[config.mk]
export PLATFORM = asap7
export DESIGN_NAME = param_sync_snapshot_flat
export DESIGN_NICKNAME = d
export VERILOG_FILES = /design/src/rtl/param_sync_snapshot_pkg.sv /design/src/rtl/param_sync_snapshot_if.sv /design/src/rtl/param_sync_snapshot_channel.sv /design/src/rtl/param_sync_snapshot.sv /design/src/flat_wrapper.sv
export SDC_FILE = /design/constraint.sdc
export NUM_CORES = 1
export LEC_CHECK = 0
export ABC_AREA = 1
export ABC_CLOCK_PERIOD_IN_PS = 919
export BUFFER_PORTS_ARGS = -buffer_cell BUFx2_ASAP7_75t_R
export CORE_MARGIN = 1.5
export CORE_UTILIZATION = 45
export CORNER = WC
export CTS_CLUSTER_SIZE = 10
export DETAILED_ROUTE_END_ITERATION = 16
export HOLD_SLACK_MARGIN = 3.0
export PLACE_DENSITY_LB_ADDON = 0.1
export SYNTH_ARGS = -nofsm -noshare
export SYNTH_HDL_FRONTEND = slang
export SYNTH_HIERARCHICAL = 1
export SYNTH_MINIMUM_KEEP_SIZE = 0
export SYNTH_SLANG_ARGS = --single-unit
[constraint.sdc]
# times in ps, capacitances in fF
create_clock -name clk_pixel -period 919 [get_ports clk_pixel]
set_input_delay 137.85 -clock clk_pixel [delete_from_list [all_inputs] [get_ports clk_pixel]]
set_output_delay 137.85 -clock clk_pixel [all_outputs]
set_load 10 [all_outputs]
[src/rtl/param_sync_snapshot_pkg.sv]
// ---------------------------------------------------------------------------
// param_sync_pkg
// Shared definitions for the parameter snapshot block: default parameter
// values, the per-channel value type and the slew helper used when
// SLEW_LIMIT_EN is defined.
// No ports (package).
// ---------------------------------------------------------------------------
package param_sync_pkg;

  localparam int DEF_NUM_CH        = 12;
  localparam int DEF_WIDTH         = 10;
  localparam int DEF_SYNC_STAGES   = 2;
  localparam int DEF_STABLE_CYCLES = 4;
  localparam int DEF_MAX_STEP      = 16;

  typedef logic [DEF_WIDTH-1:0] param_t;

  // Moves cur toward tgt by at most step. The arithmetic is done in 32 bits,
  // which is wider than any channel, so it cannot wrap at either end of the
  // channel range.
  function automatic int unsigned slew_step(input int unsigned cur,
                                            input int unsigned tgt,
                                            input int unsigned step);
    int unsigned diff;
    if (tgt >= cur) begin
      diff = tgt - cur;
      return cur + ((diff < step) ? diff : step);
    end else begin
      diff = cur - tgt;
      return cur - ((diff < step) ? diff : step);
    end
  endfunction

endpackage

[src/rtl/param_sync_snapshot_if.sv]
// ---------------------------------------------------------------------------
// param_sync_snapshot_if
// Groups the frame strobe, the raw control values and the published values.
//   new_frame   one-cycle frame boundary pulse (master -> slave)
//   params_in   NUM_CH*WIDTH raw values, asynchronous (master -> slave)
//   params_out  NUM_CH*WIDTH frame-stable values (slave -> master)
//   changed     NUM_CH per-channel change pulses (slave -> master)
//   settled     all channels stable and published (slave -> master)
// ---------------------------------------------------------------------------
interface param_sync_snapshot_if
  import param_sync_pkg::*;
#(
  parameter int NUM_CH = DEF_NUM_CH,
  parameter int WIDTH  = DEF_WIDTH
);
  logic                    new_frame;
  logic [NUM_CH*WIDTH-1:0] params_in;
  logic [NUM_CH*WIDTH-1:0] params_out;
  logic [NUM_CH-1:0]       changed;
  logic                    settled;

  modport master (
    output new_frame, params_in,
    input  params_out, changed, settled
  );

  modport slave (
    input  new_frame, params_in,
    output params_out, changed, settled
  );
endinterface

[src/rtl/param_sync_snapshot_channel.sv]
// ---------------------------------------------------------------------------
// param_sync_channel
// One channel: synchroniser chain, stability filter and frame publish.
//   clk_pixel  pixel clock
//   rst        asynchronous active-high reset
//   new_frame  frame boundary pulse
//   param_in   raw channel value from the foreign domain
//   param_out  value published at the last frame boundary
//   changed    one-cycle pulse when param_out takes a new value
//   filter_ok  filter saturated and its accepted value equals param_out
// Optional feature: macro SLEW_LIMIT_EN limits each publish step to MAX_STEP.
// ---------------------------------------------------------------------------
module param_sync_channel
  import param_sync_pkg::*;
#(
  parameter int WIDTH         = DEF_WIDTH,
  parameter int SYNC_STAGES   = DEF_SYNC_STAGES,
  parameter int STABLE_CYCLES = DEF_STABLE_CYCLES,
  parameter int MAX_STEP      = DEF_MAX_STEP
) (
  input  logic             clk_pixel,
  input  logic             rst,
  input  logic             new_frame,
  input  logic [WIDTH-1:0] param_in,
  output logic [WIDTH-1:0] param_out,
  output logic             changed,
  output logic             filter_ok
);

  localparam int             CW       = $clog2(STABLE_CYCLES + 1);
  localparam logic [CW-1:0]  CNT_FULL = CW'(STABLE_CYCLES);

  // Reject illegal configurations at elaboration time.
  if (SYNC_STAGES < 2 || STABLE_CYCLES < 1 || MAX_STEP < 1) begin : g_bad_params
    $error("param_sync_channel: illegal parameter value");
  end

  logic [WIDTH-1:0] sync_q [SYNC_STAGES];
  logic [WIDTH-1:0] sync_out;
  logic [WIDTH-1:0] cand;
  logic [WIDTH-1:0] stable_q;
  logic [WIDTH-1:0] next_out;
  logic [CW-1:0]    cnt;

  assign sync_out = sync_q[SYNC_STAGES-1];

  // Plain flop chain; the raw input touches nothing but the first stage.
  always_ff @(posedge clk_pixel or posedge rst) begin
    if (rst) begin
      for (int s = 0; s < SYNC_STAGES; s++) sync_q[s] <= '0;
    end else begin
      sync_q[0] <= param_in;
      for (int s = 1; s < SYNC_STAGES; s++) sync_q[s] <= sync_q[s-1];
    end
  end

  // A value is accepted only after STABLE_CYCLES consecutive matching
  // samples; any mismatch restarts the count so torn values never pass.
  // stable_q loads on the edge where cnt reaches saturation.
  always_ff @(posedge clk_pixel or posedge rst) begin
    if (rst) begin
      cand     <= '0;
      cnt      <= '0;
      stable_q <= '0;
    end else begin
      cand <= sync_out;
      if (sync_out != cand) begin
        cnt <= '0;
      end else if (cnt != CNT_FULL) begin
        cnt <= cnt + CW'(1);
        if (cnt == CNT_FULL - CW'(1)) stable_q <= cand;
      end
    end
  end

  // Value to publish at the next frame boundary.
  always_comb begin
`ifdef SLEW_LIMIT_EN
    next_out = WIDTH'(slew_step(32'(param_out), 32'(stable_q), 32'(MAX_STEP)));
`else
    next_out = stable_q;
`endif
  end

  // Publish uses the pre-edge stable_q, so an acceptance on the same edge
  // as new_frame waits for the following frame.
  always_ff @(posedge clk_pixel or posedge rst) begin
    if (rst) begin
      param_out <= '0;
      changed   <= 1'b0;
    end else if (new_frame) begin
      param_out <= next_out;
      changed   <= (next_out != param_out);
    end else begin
      changed   <= 1'b0;
    end
  end

  assign filter_ok = (cnt == CNT_FULL) && (stable_q == param_out);

endmodule

[src/rtl/param_sync_snapshot.sv]
// ---------------------------------------------------------------------------
// param_sync_snapshot
// Multi-channel control-value crossing into the pixel clock domain. Each
// channel is synchronised, stability-filtered and published once per frame.
//   clk_pixel  pixel clock, the only clock
//   rst        asynchronous active-high reset
//   bus        param_sync_snapshot_if.slave: new_frame, params_in in;
//              params_out, changed, settled out
// Optional feature: macro SLEW_LIMIT_EN (slew-limited publishing).
// ---------------------------------------------------------------------------
module param_sync_snapshot
  import param_sync_pkg::*;
#(
  parameter int NUM_CH        = DEF_NUM_CH,
  parameter int WIDTH         = DEF_WIDTH,
  parameter int SYNC_STAGES   = DEF_SYNC_STAGES,
  parameter int STABLE_CYCLES = DEF_STABLE_CYCLES,
  parameter int MAX_STEP      = DEF_MAX_STEP
) (
  input  logic                   clk_pixel,
  input  logic                   rst,
  param_sync_snapshot_if.slave   bus
);

  logic [NUM_CH*WIDTH-1:0] out_flat;
  logic [NUM_CH-1:0]       changed_vec;
  logic [NUM_CH-1:0]       ok_vec;
  logic                    settled_q;

  for (genvar i = 0; i < NUM_CH; i++) begin : g_ch
    param_sync_channel #(
      .WIDTH        (WIDTH),
      .SYNC_STAGES  (SYNC_STAGES),
      .STABLE_CYCLES(STABLE_CYCLES),
      .MAX_STEP     (MAX_STEP)
    ) u_ch (
      .clk_pixel(clk_pixel),
      .rst      (rst),
      .new_frame(bus.new_frame),
      .param_in (bus.params_in[i*WIDTH +: WIDTH]),
      .param_out(out_flat[i*WIDTH +: WIDTH]),
      .changed  (changed_vec[i]),
      .filter_ok(ok_vec[i])
    );
  end

  // settled is a registered AND over every channel's filter/publish state.
  always_ff @(posedge clk_pixel or posedge rst) begin
    if (rst) settled_q <= 1'b0;
    else     settled_q <= &ok_vec;
  end

  assign bus.params_out = out_flat;
  assign bus.changed    = changed_vec;
  assign bus.settled    = settled_q;

endmodule
[src/flat_wrapper.sv]
// flat-port wrapper written by rule: the top's interface ports become plain ports
module param_sync_snapshot_flat import param_sync_pkg::*;
#(
  parameter int NUM_CH        = DEF_NUM_CH,
  parameter int WIDTH         = DEF_WIDTH,
  parameter int SYNC_STAGES   = DEF_SYNC_STAGES,
  parameter int STABLE_CYCLES = DEF_STABLE_CYCLES,
  parameter int MAX_STEP      = DEF_MAX_STEP
)
  (clk_pixel, rst, bus_new_frame, bus_params_in, bus_params_out, bus_changed, bus_settled);
  param_sync_snapshot_if #(.NUM_CH(NUM_CH), .WIDTH(WIDTH)) bus_i ();
  input  logic clk_pixel;
  input  logic rst;
  input wire logic [$bits(bus_i.new_frame)-1:0] bus_new_frame;
  input wire logic [$bits(bus_i.params_in)-1:0] bus_params_in;
  output wire logic [$bits(bus_i.params_out)-1:0] bus_params_out;
  output wire logic [$bits(bus_i.changed)-1:0] bus_changed;
  output wire logic [$bits(bus_i.settled)-1:0] bus_settled;
  assign bus_i.new_frame = bus_new_frame;
  assign bus_i.params_in = bus_params_in;
  assign bus_params_out = bus_i.params_out;
  assign bus_changed = bus_i.changed;
  assign bus_settled = bus_i.settled;
  param_sync_snapshot #(.NUM_CH(NUM_CH), .WIDTH(WIDTH), .SYNC_STAGES(SYNC_STAGES), .STABLE_CYCLES(STABLE_CYCLES), .MAX_STEP(MAX_STEP)) u_core (.clk_pixel(clk_pixel), .rst(rst), .bus(bus_i));
endmodule
==> After elaboration in Yosys (flattened, before gate mapping) <==
Cells that the tools add are included.
{ "totals": {"mem_bits_rw": 0, "elab_cells": 254, "latch_bits": 0, "regBits": 649, "memories": 0, "mem_bits_ro": 0} }
{ "classes": {"n_reduce_logical": 37, "bitwise": 12, "addsub": 12, "mul": 0, "order_cmp": 0, "n_shift": 0, "eq_ne": 72, "n_div": 0, "muxes": 36} }
{ "op_table": {"columns": ["operator", "count"], "rows": [
  ["inequality test 10 bit", 24],
  ["== test 10 bit", 12],
  ["two-way mux 3 bit", 24],
  ["adder 3 x 1 -> 3 bit, second input constant", 12],
  ["== test 3 x 2 -> 1 bit, second input constant", 12],
  ["== test 3 bit, second input constant", 12],
  ["inequality test 3 bit, second input constant", 12],
  ["AND reduction 3 bit", 12],
  ["nonzero test 2 bit", 12],
  ["logical AND 1 bit", 12],
  ["two-way mux 1 bit", 12],
  ["inverter 1 bit", 12],
  ["AND reduction 12 bit", 1]
]} }

==> Longest topological paths before layout <==
Gate-level depths: netlist of run 1.
{ "depth": {"depth_word": 3, "depth_mapped": 10, "mapped_depth_nobuf": 10} }

==> Modules after synthesis <==
Netlist of run 1, hierarchy kept.
{ "modules_own_cells": {"columns": ["module", "instances", "cells_each", "seq_area_each_um2", "area_each_um2"], "rows": [
  ["param_sync_channel at u_core.g_ch[10].u_ch ...", 11, 212, 20.470, 37.092],
  ["param_sync_channel at u_core.g_ch[0].u_ch", 1, 217, 20.470, 37.558],
  ["param_sync_snapshot", 1, 14, 0.379, 1.925]
]} }

==> Least setup slack after synthesis of run 1 <==
OpenSTA, ideal clock, no wires.
{ "synth_timing": {"kind": "reg2reg", "from": "register u_core.g_ch[3].u_ch.param_out[9]", "to": "register u_core.settled_q, in the netlist u_core/bus.settled", "setup_ps": 34.2, "path_stages_with_launch": 11, "required_ps": 884.8, "arrival_time_ps": 387.7, "path_buffers": 0, "slack_ps": 497.1, "cell_sequence": "DFFASRHQNx1 -> INVx1 -> NAND2x1 -> AND3x1 -> AND3x1 -> NAND2x1 -> NOR2x1 -> NAND2x2 -> NOR2x2 -> NAND2x2 -> NOR2x2"} }
{ "synth_between": {"elab_chain_len": 3} }
{ "synth_lines": {"columns": ["item", "line", "source"], "rows": [
  ["start: declaration", "param_sync_snapshot_channel.sv:25", "output logic [WIDTH-1:0] param_out,"],
  ["start signal: assignment", "param_sync_snapshot_channel.sv:92", "param_out <= next_out;"],
  ["== test 10 bit", "param_sync_snapshot_channel.sv:99", "assign filter_ok = (cnt == CNT_FULL) && (stable_q == param_out);"],
  ["logical AND 1 bit", "param_sync_snapshot_channel.sv:99", null],
  ["via u_core.ok_vec[3]", "param_sync_snapshot.sv:27", "logic [NUM_CH-1:0] ok_vec;"],
  ["AND reduction 12 bit", "param_sync_snapshot.sv:50", "else settled_q <= &ok_vec;"],
  ["end signal: assignment", "param_sync_snapshot.sv:50", null],
  ["end: declaration", "param_sync_snapshot.sv:28", "logic settled_q;"]
]} }
The timed path passes the listed nets, and every way through them passes these cells.
A chain may end at the register's enable or synchronous reset.

==> Final worst setup path of run 1 <==
{ "layout_timing": {"from": "register u_core.g_ch[2].u_ch.param_out[9]", "to": "output bus_params_out[29]"} }
{ "layout_rtl": {"columns": ["item", "line", "source"], "rows": [
  ["start: declaration", "param_sync_snapshot_channel.sv:25", null],
  ["start signal: assignment", "param_sync_snapshot_channel.sv:92", null],
  ["end: declaration", "flat_wrapper.sv:16", "output wire logic [$bits(bus_i.params_out)-1:0] bus_params_out;"]
]} }
No word-level cell between the ends.

==> results.md, run 1 <==
* Tot GR Track Use at 7.32%
* Area share of and/or/nand/nor cells after synthesis at 22.9%
* Data required time of the critical path at 781 ps
* Arrival time of data at the critical path endpoint at 365 ps
* Start point of the worst hold path: bus_params_in[11]
* Weighted congestion at the end of routability-driven global placement at 0.539
* Initial DRT Pass Iterations at 4
* Cell Int Power at 0.915 mW
* Sequential cell area fraction in the yosys report at 55.0%
* CTS buffer count at 74
* Antenna-violating nets left at 0
* Vias per cell at 5.81
* Final hold violations at 0
* Top achievable clock speed at 1990 MHz
* CTS clk-pin slew, worst paths at 16 ps
* Antenna diode instance count at 0
* DRC violation count after routing at 0
* Buffers on Ports at 255
* Synth Register Bits at 649
* Element type at the critical path start: flip-flop
* Most instantiated library cell after synthesis: INVx1_ASAP7_75t_R
* Hold buffer count at cts at 120
* Starting utilization of the core area at 45.4%
* Number of unique standard cell types used by synthesis at 25
* Portion of the clock cycle consumed by the worst path in the final layout at 54.8%
* M4 track utilization from global routing at 1.91%
* Final-report setup violation count at 0
* Height of the chip at 34.5 um
* M2 Usage GRT at 16.4%
* Instance count of the mapped netlist at 2,563
* Final critical path time including I/O delays and setup at 503 ps
* Most numerous cell types in the synthesized netlist: INVx1_ASAP7_75t_R, DFFASRHQNx1_ASAP7_75t_R, NAND2x2_ASAP7_75t_R, NOR2x1_ASAP7_75t_R, XNOR2x2_ASAP7_75t_R
* Most utilized layer in the global route result: M2
* Main combinational cell family by area after synthesis: simple AND/OR/NAND/NOR gates
* Area enclosed by the die boundary at 0.00119 mm^2
* Placeable core area at 986 um^2
* Clock latency reported for the late side of the worst-skew pair at 141 ps
* Area growth from synthesis to layout at 18.4%
* Top Ports at 256
* H-Tree Depth at 3
* Adder-cell share of the synthesized area at 0%
* Post-cts sizing count at 0
* M3 track utilization from global routing at 15.6%
* Hold worst-path end: u_core/g_ch[1].u_ch/sync_q[11]
* Yosys warnings at 45
* Status: completed
* Setup slack, reg-to-reg at 449 ps
* Worst vdd ir at 1320 uV
* HPWL after detailed placement at 5360 um
* Relative slew slack at 14.1%
* Critical register-to-register path startpoint: u_core/g_ch[4].u_ch/cnt[0]
* Final number of max-transition violations at 0
* Slew at the pin closest to its max-slew limit at 275 ps
* Clock group share of total power at 53.4%
* Share of async-settable or async-resettable flops after synthesis at 100%
* Layout Nets at 3,752
* Largest area contributor in the netlist: DFFASRHQNx1_ASAP7_75t_R
* Dpl cells at 3,724
* Power Density at 2350 mW/mm^2
* Critical path class: reg2out
* Grt ovf at 0
* Detailed-route wire length at 6990 um
* Synth area leaders: DFFASRHQNx1_ASAP7_75t_R, NAND3x2_ASAP7_75t_R, INVx1_ASAP7_75t_R, NAND2x2_ASAP7_75t_R, XNOR2x2_ASAP7_75t_R
* Reg2Reg Capture Point: u_core/g_ch[4].u_ch/next_out[8]
* Max-cap violations at 0
* Count of routing violations after the opening detailed-route iteration at 457
* Switching power total at 0.324 mW
* Number of core rows at 116
* Combinational share of power at 8.2%
* Standby leakage power at 5150 nW
* Total Negative Setup Slacks at 0 ps
* Maximum net fanout on the critical path at 3
* Setup repair after global routing missed its margin: no
* Synthesized-area fraction occupied by xor and xnor cells at 7.82%
* Average wire length per cell after detail routing at 1.78 um
* Setup skew after layout at 12.7 ps
* Largest net degree at the start of global routing at 85
* Share of the synthesized area in compound gates (AO/OA/AOI/OAI) at 5.75%
* Clock Sinks at 649
* CTS Root Buffer Type: BUFx8_ASAP7_75t_R
* Endpoint kind of the worst setup timing path: output pin
* Switching Share at 26.1%
* Share of total power in sequential cells at 38.3%
* Class of the worst hold path: in2reg
* Clock tree from TritonCTS: done
* Clock Tree Buf Depth at 3
* Hold depth at 2
* Setup repair bufs after CTS at 0
* Predominant post-synthesis flop cell: DFFASRHQNx1_ASAP7_75t_R
* Die Width at 34.5 um
* Post-synthesis instance area at 447 um^2
* Non-Filler Instances at 3,923
* Global-route wire length before repair at 11,500 um
* Routed vias at 22.8k
* Via count of the first global-routing pass at 22.7k
* Avg Cell Area, Syn at 0.175 um^2
* Synth top area share at 55.0%
* Worst r2r path cells at 7
* Layout cell share with drive strength beyond 1 at 30.0%
[metal layers]
layer	vias up	routed length, um
M1	8817	-
M2	13000	2640
M3	748	3670
M4	255	402
M5	0	281
M6	0	0
M7	-	0
[cell usage in the layout (no fill, tap or decap), types with 11 or more instances in the layout]
cell / instances
NAND2x1_ASAP7_75t_R: 86
AND3x4_ASAP7_75t_R: 24
INVx1_ASAP7_75t_R: 661
BUFx2_ASAP7_75t_R: 400
XOR2x2_ASAP7_75t_R: 86
OR3x1_ASAP7_75t_R: 12
DFFASRHQNx1_ASAP7_75t_R: 649
INVx2_ASAP7_75t_R: 23
NOR2x1_ASAP7_75t_R: 147
AND3x1_ASAP7_75t_R: 48
NAND3x1_ASAP7_75t_R: 38
XNOR2x2_ASAP7_75t_R: 130
NOR3x2_ASAP7_75t_R: 11
NOR2x2_ASAP7_75t_R: 39
OA21x2_ASAP7_75t_R: 12
NAND2x2_ASAP7_75t_R: 147
NAND3x2_ASAP7_75t_R: 108
TIEHIx1_ASAP7_75t_R: 649
AND2x2_ASAP7_75t_R: 26
OAI21x1_ASAP7_75t_R: 120
NOR3x1_ASAP7_75t_R: 12
AO21x1_ASAP7_75t_R: 120
BUFx16f_ASAP7_75t_R: 67
[cell type report]
| class | count | area [um^2] |
|---|---|---|
| clock inverter | 2 | 0.525 |
| tie | 649 | 28.4 |
| inverter | 685 | 30.3 |
| sequential | 649 | 246 |
| fill | 4857 | 456 |
| timing repair buffer | 402 | 29.5 |
| tap | 291 | 8.49 |
| clock buffer | 77 | 23.1 |
| multi-input combinational | 1168 | 163 |
[stage by stage]
step	utilization, %	setup slack (ps)	hold WS, ps	total power [mW]	cell area (um^2)
global route	53.7	393	9.10	1.29	530
finish	53.7	416	24.4	1.24	530
detailed placement	50.4	412	67.6	0.581	497
CTS	53.7	398	11.2	1.26	530
floorplan	-	497	67.2	0.565	475
global placement	50.4	419	67.2	0.579	497
[power groups by stage]
stage                     clock, mW  combinational, mW  sequential (mW)
final                         0.665              0.102            0.477
after global routing          0.699              0.109            0.478
after CTS                     0.676              0.103            0.477
after detailed placement          0             0.0960            0.485
after global placement            0             0.0947            0.484
after floorplan                   0             0.0811            0.483
[kinds of logic after synthesis]
group	Yosys count
compound gates	252
flops	649
buf+inv	733
other cells	13
simple gates	698
xor+xnor	218
[worst max-delay path: stages (launching register included)]
cell and delay (ps):
DFFASRHQNx1_ASAP7_75t_R 108, INVx1_ASAP7_75t_R 45, BUFx2_ASAP7_75t_R 70
[how the worst max path moves through the flow]
stage / startpoint / end / slack [ps] / cells after the start
final: u_core/g_ch[2].u_ch/param_out[9] / bus_params_out[29] / 416 / 2
after global routing: u_core/g_ch[5].u_ch/param_out[2] / bus_params_out[52] / 393 / 2
after CTS: u_core/g_ch[2].u_ch/param_out[9] / bus_params_out[29] / 398 / 2
after detailed placement: rst / u_core/g_ch[11].u_ch/sync_out[9] / 412 / 3
after global placement: rst / u_core/g_ch[5].u_ch/sync_q[18] / 419 / 3
after floorplan: u_core/g_ch[3].u_ch/param_out[9] / u_core/bus.settled / 497 / 10
[registers in the layout, summed over array words and instances, names as in the netlist]
signal,flops
u_core/bus.settled,1
u_core/g_ch.u_ch/cand,120
u_core/g_ch.u_ch/changed,12
u_core/g_ch.u_ch/cnt,36
u_core/g_ch.u_ch/next_out,120
u_core/g_ch.u_ch/param_out,120
u_core/g_ch.u_ch/sync_out,120
u_core/g_ch.u_ch/sync_q,120
No activity file was read; power rests on OpenSTA's default activity.
==> run 2: changes to the inputs <==
--- a/config.mk
+++ b/config.mk
@@ -5,8 +5,8 @@
 export SDC_FILE = /design/constraint.sdc
 export NUM_CORES = 1
 export LEC_CHECK = 0
-export ABC_AREA = 1
-export ABC_CLOCK_PERIOD_IN_PS = 919
+export ABC_AREA = 0
+export ABC_CLOCK_PERIOD_IN_PS = 420
 export BUFFER_PORTS_ARGS = -buffer_cell BUFx2_ASAP7_75t_R
 export CORE_MARGIN = 1.5
 export CORE_UTILIZATION = 45
==> constraint.sdc (replaced) <==
# times in ps, capacitances in fF
create_clock -name clk_pixel -period 420 [get_ports clk_pixel]
set_input_delay 63 -clock clk_pixel [delete_from_list [all_inputs] [get_ports clk_pixel]]
set_output_delay 63 -clock clk_pixel [all_outputs]
set_load 10 [all_outputs]
==> results.md, run 2 <==
* Portion of the clock cycle consumed by the worst path in the final layout at 108%
* Count of routing violations after the opening detailed-route iteration at 499 (+9.2%)
* Critical path class: reg2reg
* Largest area contributor in the netlist: DFFASRHQNx1_ASAP7_75t_R
* Clock latency reported for the late side of the worst-skew pair at 142 ps (+2 ps)
* Largest net degree at the start of global routing at 55 (-35%)
* Top achievable clock speed at 2200 MHz
* Number of unique standard cell types used by synthesis at 27 (+8.0%)
* Grt ovf at 0 (unchanged)
* Detailed-routed wire length on M3 at 4160 um (+14%)
* Area growth from synthesis to layout at 33.6%
* Die Width at 33.2 um (-4.0%)
* Endpoint kind of the worst setup timing path: flip-flop
* Share of async-settable or async-resettable flops after synthesis at 100% (unchanged)
* CTS buffer count at 74 (unchanged)
* Tot GR Track Use at 8.92% (+1.6 points)
* Most numerous cell types in the synthesized netlist: INVx1_ASAP7_75t_R, DFFASRHQNx1_ASAP7_75t_R, OA21x2_ASAP7_75t_R
* Via count of the first global-routing pass at 26.2k (+15%)
* M4 Routed Length at 616 um (+53%)
* Instance count of the mapped netlist at 2,431 (-5.2%)
* Final hold violations at 0 (unchanged)
* Maximum net fanout on the critical path at 2 (-1)
* Relative slew slack at 29.3% (+15 points)
* Final critical path time including I/O delays and setup at 455 ps
* Standby leakage power at 5140 nW (-0.28%)
* Fin worst setup slack at -34.7 ps (-451 ps)
* Setup repair after global routing missed its margin: yes
* Slew at the pin closest to its max-slew limit at 226 ps (-48.5 ps)
* Initial DRT Pass Iterations at 4 (unchanged)
* Weighted congestion at the end of routability-driven global placement at 0.562 (+4.2%)
* Starting utilization of the core area at 45.3% (-0.049 points)
* CTS Root Buffer Type: BUFx8_ASAP7_75t_R
* Synth top area share at 60.1% (+5.1 points)
* Layout cell share with drive strength beyond 1 at 42.0% (+12 points)
* Worst vdd ir at 2560 uV (+95%)
* Most instantiated library cell after synthesis: INVx1_ASAP7_75t_R
* Clock Sinks at 649 (unchanged)
* Clock Tree Buf Depth at 3 (unchanged)
* Predominant post-synthesis flop cell: DFFASRHQNx1_ASAP7_75t_R
* Instance area at placement at 478 um^2 (-4.0%)
* Detailed-route wire length at 8090 um (+16%)
* Non-Filler Instances at 4,363 (+11%)
* Global-route wire length before repair at 13,000 um (+13%)
* Power Density at 5690 mW/mm^2 (+140%)
* Yosys warnings at 45 (unchanged)
* Setup skew after layout at 13.7 ps (+0.981 ps)
* Routed vias at 26.9k (+18%)
* Average wire length per cell after detail routing at 1.85 um (+4.2%)
* Antenna-violating nets left at 0 (unchanged)
* Buffers on Ports at 255 (unchanged)
* Placeable core area at 903 um^2 (-8.4%)
* Number of core rows at 111 (-4.3%)
* Dpl cells at 3,771 (+1.3%)
* Data required time of the critical path at 521 ps (-260 ps)
* Status: finished with violations
* Filler cell count in the final layout at 4,423 (-8.9%)
* HPWL after detailed placement at 5640 um (+5.3%)
* Top Ports at 256 (unchanged)
* Sum of routed wire segments on M2 at 3000 um (+14%)
* H-Tree Depth at 3 (unchanged)
* Total non-filler cell area in the finished layout at 547 um^2 (+3.3%)
* Vias per cell at 6.17 (+6.2%)
* Most frequent standard cell in the layout excluding fill and tap cells: BUFx2_ASAP7_75t_R
* Synth area leaders: DFFASRHQNx1_ASAP7_75t_R, INVx1_ASAP7_75t_R, XNOR2x2_ASAP7_75t_R, OA21x2_ASAP7_75t_R, OR5x1_ASAP7_75t_R
* Layout Nets at 4,204 (+12%)
* Worst slack after detailed placement at -45.0 ps (-457 ps)
* Antenna diode instance count at 0 (unchanged)
* Commonest cells after routing, fill and taps aside: BUFx2_ASAP7_75t_R, DFFASRHQNx1_ASAP7_75t_R, TIEHIx1_ASAP7_75t_R, INVx1_ASAP7_75t_R, OA21x2_ASAP7_75t_R
* Class of the worst hold path: in2reg
* DRC violation count after routing at 0 (unchanged)
* Violations in the final reports: setup timing
* Arrival time of data at the critical path endpoint at 556 ps (+190 ps)
* Sequential cell area fraction in the yosys report at 60.1% (+5.1 points)
* Height of the chip at 33.2 um (-4.0%)
* Avg Cell Area, Syn at 0.168 um^2 (-3.5%)
* Element type at the critical path start: flip-flop
* Post-synthesis instance area at 409 um^2 (-8.5%)
* Max-cap violations at 0 (unchanged)
* Area enclosed by the die boundary at 0.00110 mm^2 (-7.8%)
* Synth Register Bits at 649 (unchanged)
* Final number of max-transition violations at 0 (unchanged)
* Clock tree from TritonCTS: done
* CTS clk-pin slew, worst paths at 16 ps (about the same)
* Final-report setup violation count at 2 (+2)
## run 2: changes by cell type after synthesis, moves of 48 or more
cell	delta
OA21x2_ASAP7_75t_R	+229
NAND2x2_ASAP7_75t_R	-147
OR5x1_ASAP7_75t_R	+131
AO21x1_ASAP7_75t_R	-120
OAI21x1_ASAP7_75t_R	-120
NOR2x1_ASAP7_75t_R	-111
NAND3x2_ASAP7_75t_R	-108
AND4x1_ASAP7_75t_R	+54
AND3x1_ASAP7_75t_R	-48
## run 2: kinds of logic after synthesis
family	count (synthesis)	synth area share, %
buffers and inverters	742	8.70
xor gates and xnor gates	260	10.2
and+or+nand+nor	404	10.1
DFF	649	60.1
other	13	0.139
AOI/OAI and AO/OA	363	10.8
## run 2: metrics by stage
stage | TNS (ps) | utilization [%] | power (mW) | hold slack, ps
finish | -42.8 | 60.6 | 3.11 | 17.9
global route | -71.1 | 60.6 | 3.22 | 14.0
CTS | -38.1 | 60.0 | 3.12 | 13.7
detailed placement | -45.0 | 52.9 | 1.57 | 67.6
global placement | -45.2 | 52.9 | 1.57 | 67.3
floorplan | -7.18 | - | 1.48 | 40.9
## run 2: routing by layer
layer,global-route usage [%],part of all wire (%)
M5,2.71,3.9
M6,0,0
M3,18.8,51
M4,2.32,7.6
M7,0,0
M2,19.8,37
## run 2: cell type report
class / instances / area, um^2 / area share (%)
clock inverters: 2 / 0.292 / 0.0533
well taps: 278 / 8.11 / 1.48
flip-flops and latches: 649 / 246 / 45.0
inverters: 662 / 30.2 / 5.53
clock buffers: 78 / 23.5 / 4.29
tie cells: 649 / 28.4 / 5.19
multi-input cells: 1027 / 129 / 23.5
repair buffers: 1018 / 82.0 / 15.0
## run 2: critical path, cell delays in order (launching register included)
cell                     delay, ps
DFFASRHQNx1_ASAP7_75t_R         97
XNOR2x2_ASAP7_75t_R             51
AND4x1_ASAP7_75t_R              49
AND5x1_ASAP7_75t_R              61
AND5x1_ASAP7_75t_R              64
AND4x1_ASAP7_75t_R              49
AND3x2_ASAP7_75t_R              42
## run 2: power by group
part / internal [mW] / leakage (nW) / switching, mW
logic: 0.222 / 3140 / 0.271
clock network: 0.922 / 517 / 0.545
registers: 1.10 / 1490 / 0.0468
## run 2: worst paths after layout
| kind | start | to | slack (ps) | depth (start not counted) |
|---|---|---|---|---|
| min in group asynchronous | rst | u_core/bus.settled | 22 | 3 |
| hold / removal | bus_new_frame | u_core/g_ch[4].u_ch/param_out[8] | 18 | 4 |
| setup / recovery | u_core/g_ch[5].u_ch/next_out[4] | u_core/bus.settled | -35 | 6 |
| hold reg to reg | u_core/g_ch[6].u_ch/sync_q[16] | u_core/g_ch[6].u_ch/sync_out[6] | 58 | 1 |
| max in group asynchronous | rst | u_core/g_ch[10].u_ch/sync_q[19] | 256 | 4 |
| setup reg to reg | u_core/g_ch[5].u_ch/next_out[4] | u_core/bus.settled | -35 | 6 |
## run 2: repair_timing
action,4_1_cts,5_1_grt
hold endpoints to repair,125,0
setup buffers,16,17
pin swaps,0,7
hold buffers,482,0
cloned,0,0
resized for setup,177,146
endpoints found under the setup margin,95,88
==> run 3: changes to the inputs <==
--- a/config.mk
+++ b/config.mk
@@ -8,6 +8,7 @@
 export ABC_AREA = 0
 export ABC_CLOCK_PERIOD_IN_PS = 420
 export BUFFER_PORTS_ARGS = -buffer_cell BUFx2_ASAP7_75t_R
+export CORE_ASPECT_RATIO = 0.5
 export CORE_MARGIN = 1.5
 export CORE_UTILIZATION = 45
 export CORNER = WC
==> results.md, run 3 (synthesized netlist as in run 2, its figures left out) <==
* Status: finished with violations
* Violations in the final reports: setup timing
* Weighted congestion at the end of routability-driven global placement at 0.547 (-2.6%)
* Largest net degree at the start of global routing at 55 (unchanged)
* Setup skew after layout at 12.2 ps (-1.55 ps)
* Top achievable clock speed at 2170 MHz (-1.1%)
* Buffers on Ports at 255 (unchanged)
* Switching power total at 0.866 mW (+0.38%)
* Power Density at 6670 mW/mm^2 (+17%)
* Arrival time of data at the critical path endpoint at 545 ps (-11 ps)
* Average wire length per cell after detail routing at 1.84 um (-0.89%)
* Top Ports at 256 (unchanged)
* Fin worst setup slack at -39.9 ps (-5.16 ps)
* Vias per cell at 6.29 (+1.9%)
* Final-report setup violation count at 1 (-1)
* CTS clk-pin slew, worst paths at 16 ps (about the same)
* Most frequent standard cell in the layout excluding fill and tap cells: BUFx2_ASAP7_75t_R
* Standard cell with the maximum stage delay on the critical path: DFFASRHQNx1_ASAP7_75t_R
* Endpoint kind of the worst setup timing path: flip-flop
* Number of core rows at 78 (-30%)
* Ordered cell list for the critical path: XNOR2x2 > AND4x1 > AND5x1 > AND5x1 > AND4x1 > AND3x2
* Power, Total at 3.59 mW (+15%)
* Share of total power in sequential cells at 32.0% (-4.9 points)
* Startpoint of the worst setup timing path: u_core/g_ch[10].u_ch/next_out[8]
* Starting utilization of the core area at 45.6% (+0.29 points)
* Final number of max-transition violations at 0 (unchanged)
* Relative slew slack at 41.3% (+12 points)
* Clock group share of total power at 55.4% (+8.3 points)
* H-Tree Depth at 3 (unchanged)
* Placeable core area at 897 um^2 (-0.64%)
* Grt ovf at 0 (unchanged)
* Filler cell count in the final layout at 4,509 (+1.9%)
* Critical path endpoint: u_core/bus.settled
* Detailed-route wire length at 7610 um (-5.9%)
* Worst vdd ir at 4320 uV (+69%)
* Dpl cells at 3,695 (-2.0%)
* Slew at the pin closest to its max-slew limit at 188 ps (-38.5 ps)
* Setup repair after global routing missed its margin: yes
* Switching Share at 24.1% (-3.6 points)
* Area growth from synthesis to layout at 31.4%
* Clock Sinks at 649 (unchanged)
* Total Negative Setup Slacks at -39.9 ps (+2.96 ps)
* Final hold violations at 0 (unchanged)
* Antenna-violating nets left at 0 (unchanged)
* Class of the worst hold path: in2async
* Non-Filler Instances at 4,141 (-5.1%)
* Antenna diode instance count at 0 (unchanged)
* Setup slack, reg-to-reg at -40 ps (-5 ps)
* Combinational share of power at 12.6% (-3.3 points)
* Layout cell share with drive strength beyond 1 at 39.4% (-2.7 points)
* DRC violation count after routing at 0 (unchanged)
* Final critical path time including I/O delays and setup at 460 ps (+5.16 ps)
* Worst path max stage delay at 94 ps (-2 ps)
* HPWL after detailed placement at 5430 um (-3.8%)
* Clock latency reported for the late side of the worst-skew pair at 125 ps (-17 ps)
* Data required time of the critical path at 505 ps (-16 ps)
* Area enclosed by the die boundary at 0.00111 mm^2 (+1.0%)
* Reg2Reg Capture Point: u_core/bus.settled
* Maximum net fanout on the critical path at 2 (unchanged)
* Height of the chip at 24.3 um (-27%)
* Cell Int Power at 2.72 mW (+21%)
* Layout Nets at 4,063 (-3.4%)
* Commonest cells after routing, fill and taps aside: BUFx2_ASAP7_75t_R, DFFASRHQNx1_ASAP7_75t_R, TIEHIx1_ASAP7_75t_R, INVx1_ASAP7_75t_R, OA21x2_ASAP7_75t_R
* Clock Tree Buf Depth at 3 (unchanged)
* Portion of the clock cycle consumed by the worst path in the final layout at 109% (+1.2 points)
* Global-route wire length before repair at 12,100 um (-7.1%)
* CTS Root Buffer Type: BUFx16f_ASAP7_75t_R
* Worst r2r path cells at 6 (unchanged)
* Critical path class: reg2reg
* Element type at the critical path start: flip-flop
* Initial DRT Pass Iterations at 4 (unchanged)
* Critical register-to-register path startpoint: u_core/g_ch[10].u_ch/next_out[8]
* Standby leakage power at 5060 nW (-1.5%)
* Die Width at 45.7 um (+38%)
* Via count of the first global-routing pass at 24.9k (-5.0%)
* Count of routing violations after the opening detailed-route iteration at 586 (+17%)
* Hold WS at 7.13 ps (-10.8 ps)
* Routed vias at 26.0k (-3.3%)
* Clock tree from TritonCTS: done
* Max-cap violations at 0 (unchanged)
* Tot GR Track Use at 8.27% (-0.65 points)
* CTS buffer count at 74 (unchanged)
run 3: cell count changes in the layout (fill, tap and decap cells not counted), moves of 2 or more:
cell,change
BUFx16f_ASAP7_75t_R,-59
BUFx2_ASAP7_75t_R,-61
BUFx24_ASAP7_75t_R,+70
BUFx3_ASAP7_75t_R,+6
BUFx4f_ASAP7_75t_R,-8
BUFx5_ASAP7_75t_R,-3
BUFx6f_ASAP7_75t_R,-75
BUFx8_ASAP7_75t_R,-9
INVx1_ASAP7_75t_R,+20
INVx2_ASAP7_75t_R,-22
INVx3_ASAP7_75t_R,+2
OR4x1_ASAP7_75t_R,+3
OR4x2_ASAP7_75t_R,-3
run 3: layout make-up:
| cell class | count | area, um^2 | share of cell area, % |
|---|---|---|---|
| flip-flops and latches | 649 | 246 | 45.7 |
| multi-input cells | 1027 | 128 | 23.9 |
| repair buffers | 877 | 65.8 | 12.2 |
| clock buffers | 80 | 33.6 | 6.24 |
| inverters | 662 | 30.0 | 5.57 |
| tie cells | 649 | 28.4 | 5.28 |
| well taps | 196 | 5.72 | 1.06 |
| clock inverters | 1 | 0.146 | 0.0271 |
run 3: timing repair:
action	CTS	global route
cloned	0	0
pin swaps	1	5
hold buffers	360	0
setup buffers	2	3
hold endpoints to repair	120	0
gates resized for setup	20	39
setup endpoints to repair	16	28
run 3: per-layer routing:
layer / wire [um] / GRT usage (%) / share of wire (%) / vias to the layer above
M2: 2790 / 17.7 / 37 / 14600
M7: 0 / 0 / 0 / -
M5: 391 / 2.46 / 5.1 / 0
M6: 0 / 0 / 0 / 0
M3: 3980 / 18.0 / 52 / 977
M4: 455 / 2.21 / 6.0 / 353
M1: - / - / - / 10100
run 3: worst min path at each step:
stage | slack, ps | endpoint | depth (start not counted) | start
2_1_floorplan | 41 | u_core/bus.settled | 1 | rst
3_3_place_gp | 67 | u_core/g_ch[3].u_ch/sync_out[5] | 1 | u_core/g_ch[3].u_ch/sync_q[15]
3_5_place_dp | 68 | u_core/g_ch[2].u_ch/sync_out[2] | 1 | u_core/g_ch[2].u_ch/sync_q[12]
4_1_cts | 4 | u_core/g_ch[0].u_ch/cnt[0] | 2 | rst
5_1_grt | 7 | u_core/bus.settled | 2 | rst
6_report | 7 | u_core/bus.settled | 2 | rst
run 3: through the flow:
| step | setup slack [ps] | util (%) | area, um^2 |
|---|---|---|---|
| 5_1_grt | -46.6 | 60.0 | 538 |
| 4_1_cts | -47.1 | 59.8 | 537 |
| 2_1_floorplan | -7.18 | - | 438 |
| 6_report | -39.9 | 60.0 | 538 |
| 3_3_place_gp | -42.0 | 53.0 | 476 |
| 3_5_place_dp | -46.9 | 53.0 | 476 |
run 3: critical path: cells and delay by family (launching register included):
kind	cells	cell delay, ps
xor+xnor	1	51
flops	1	94
simple gates	5	277
run 3: power by group through the flow:
stage / clock (mW) / combinational, mW / sequential [mW]
finish: 1.99 / 0.452 / 1.15
global route: 2.07 / 0.476 / 1.15
CTS: 2.01 / 0.449 / 1.15
detailed placement: 0 / 0.404 / 1.16
global placement: 0 / 0.401 / 1.16
floorplan: 0 / 0.321 / 1.16
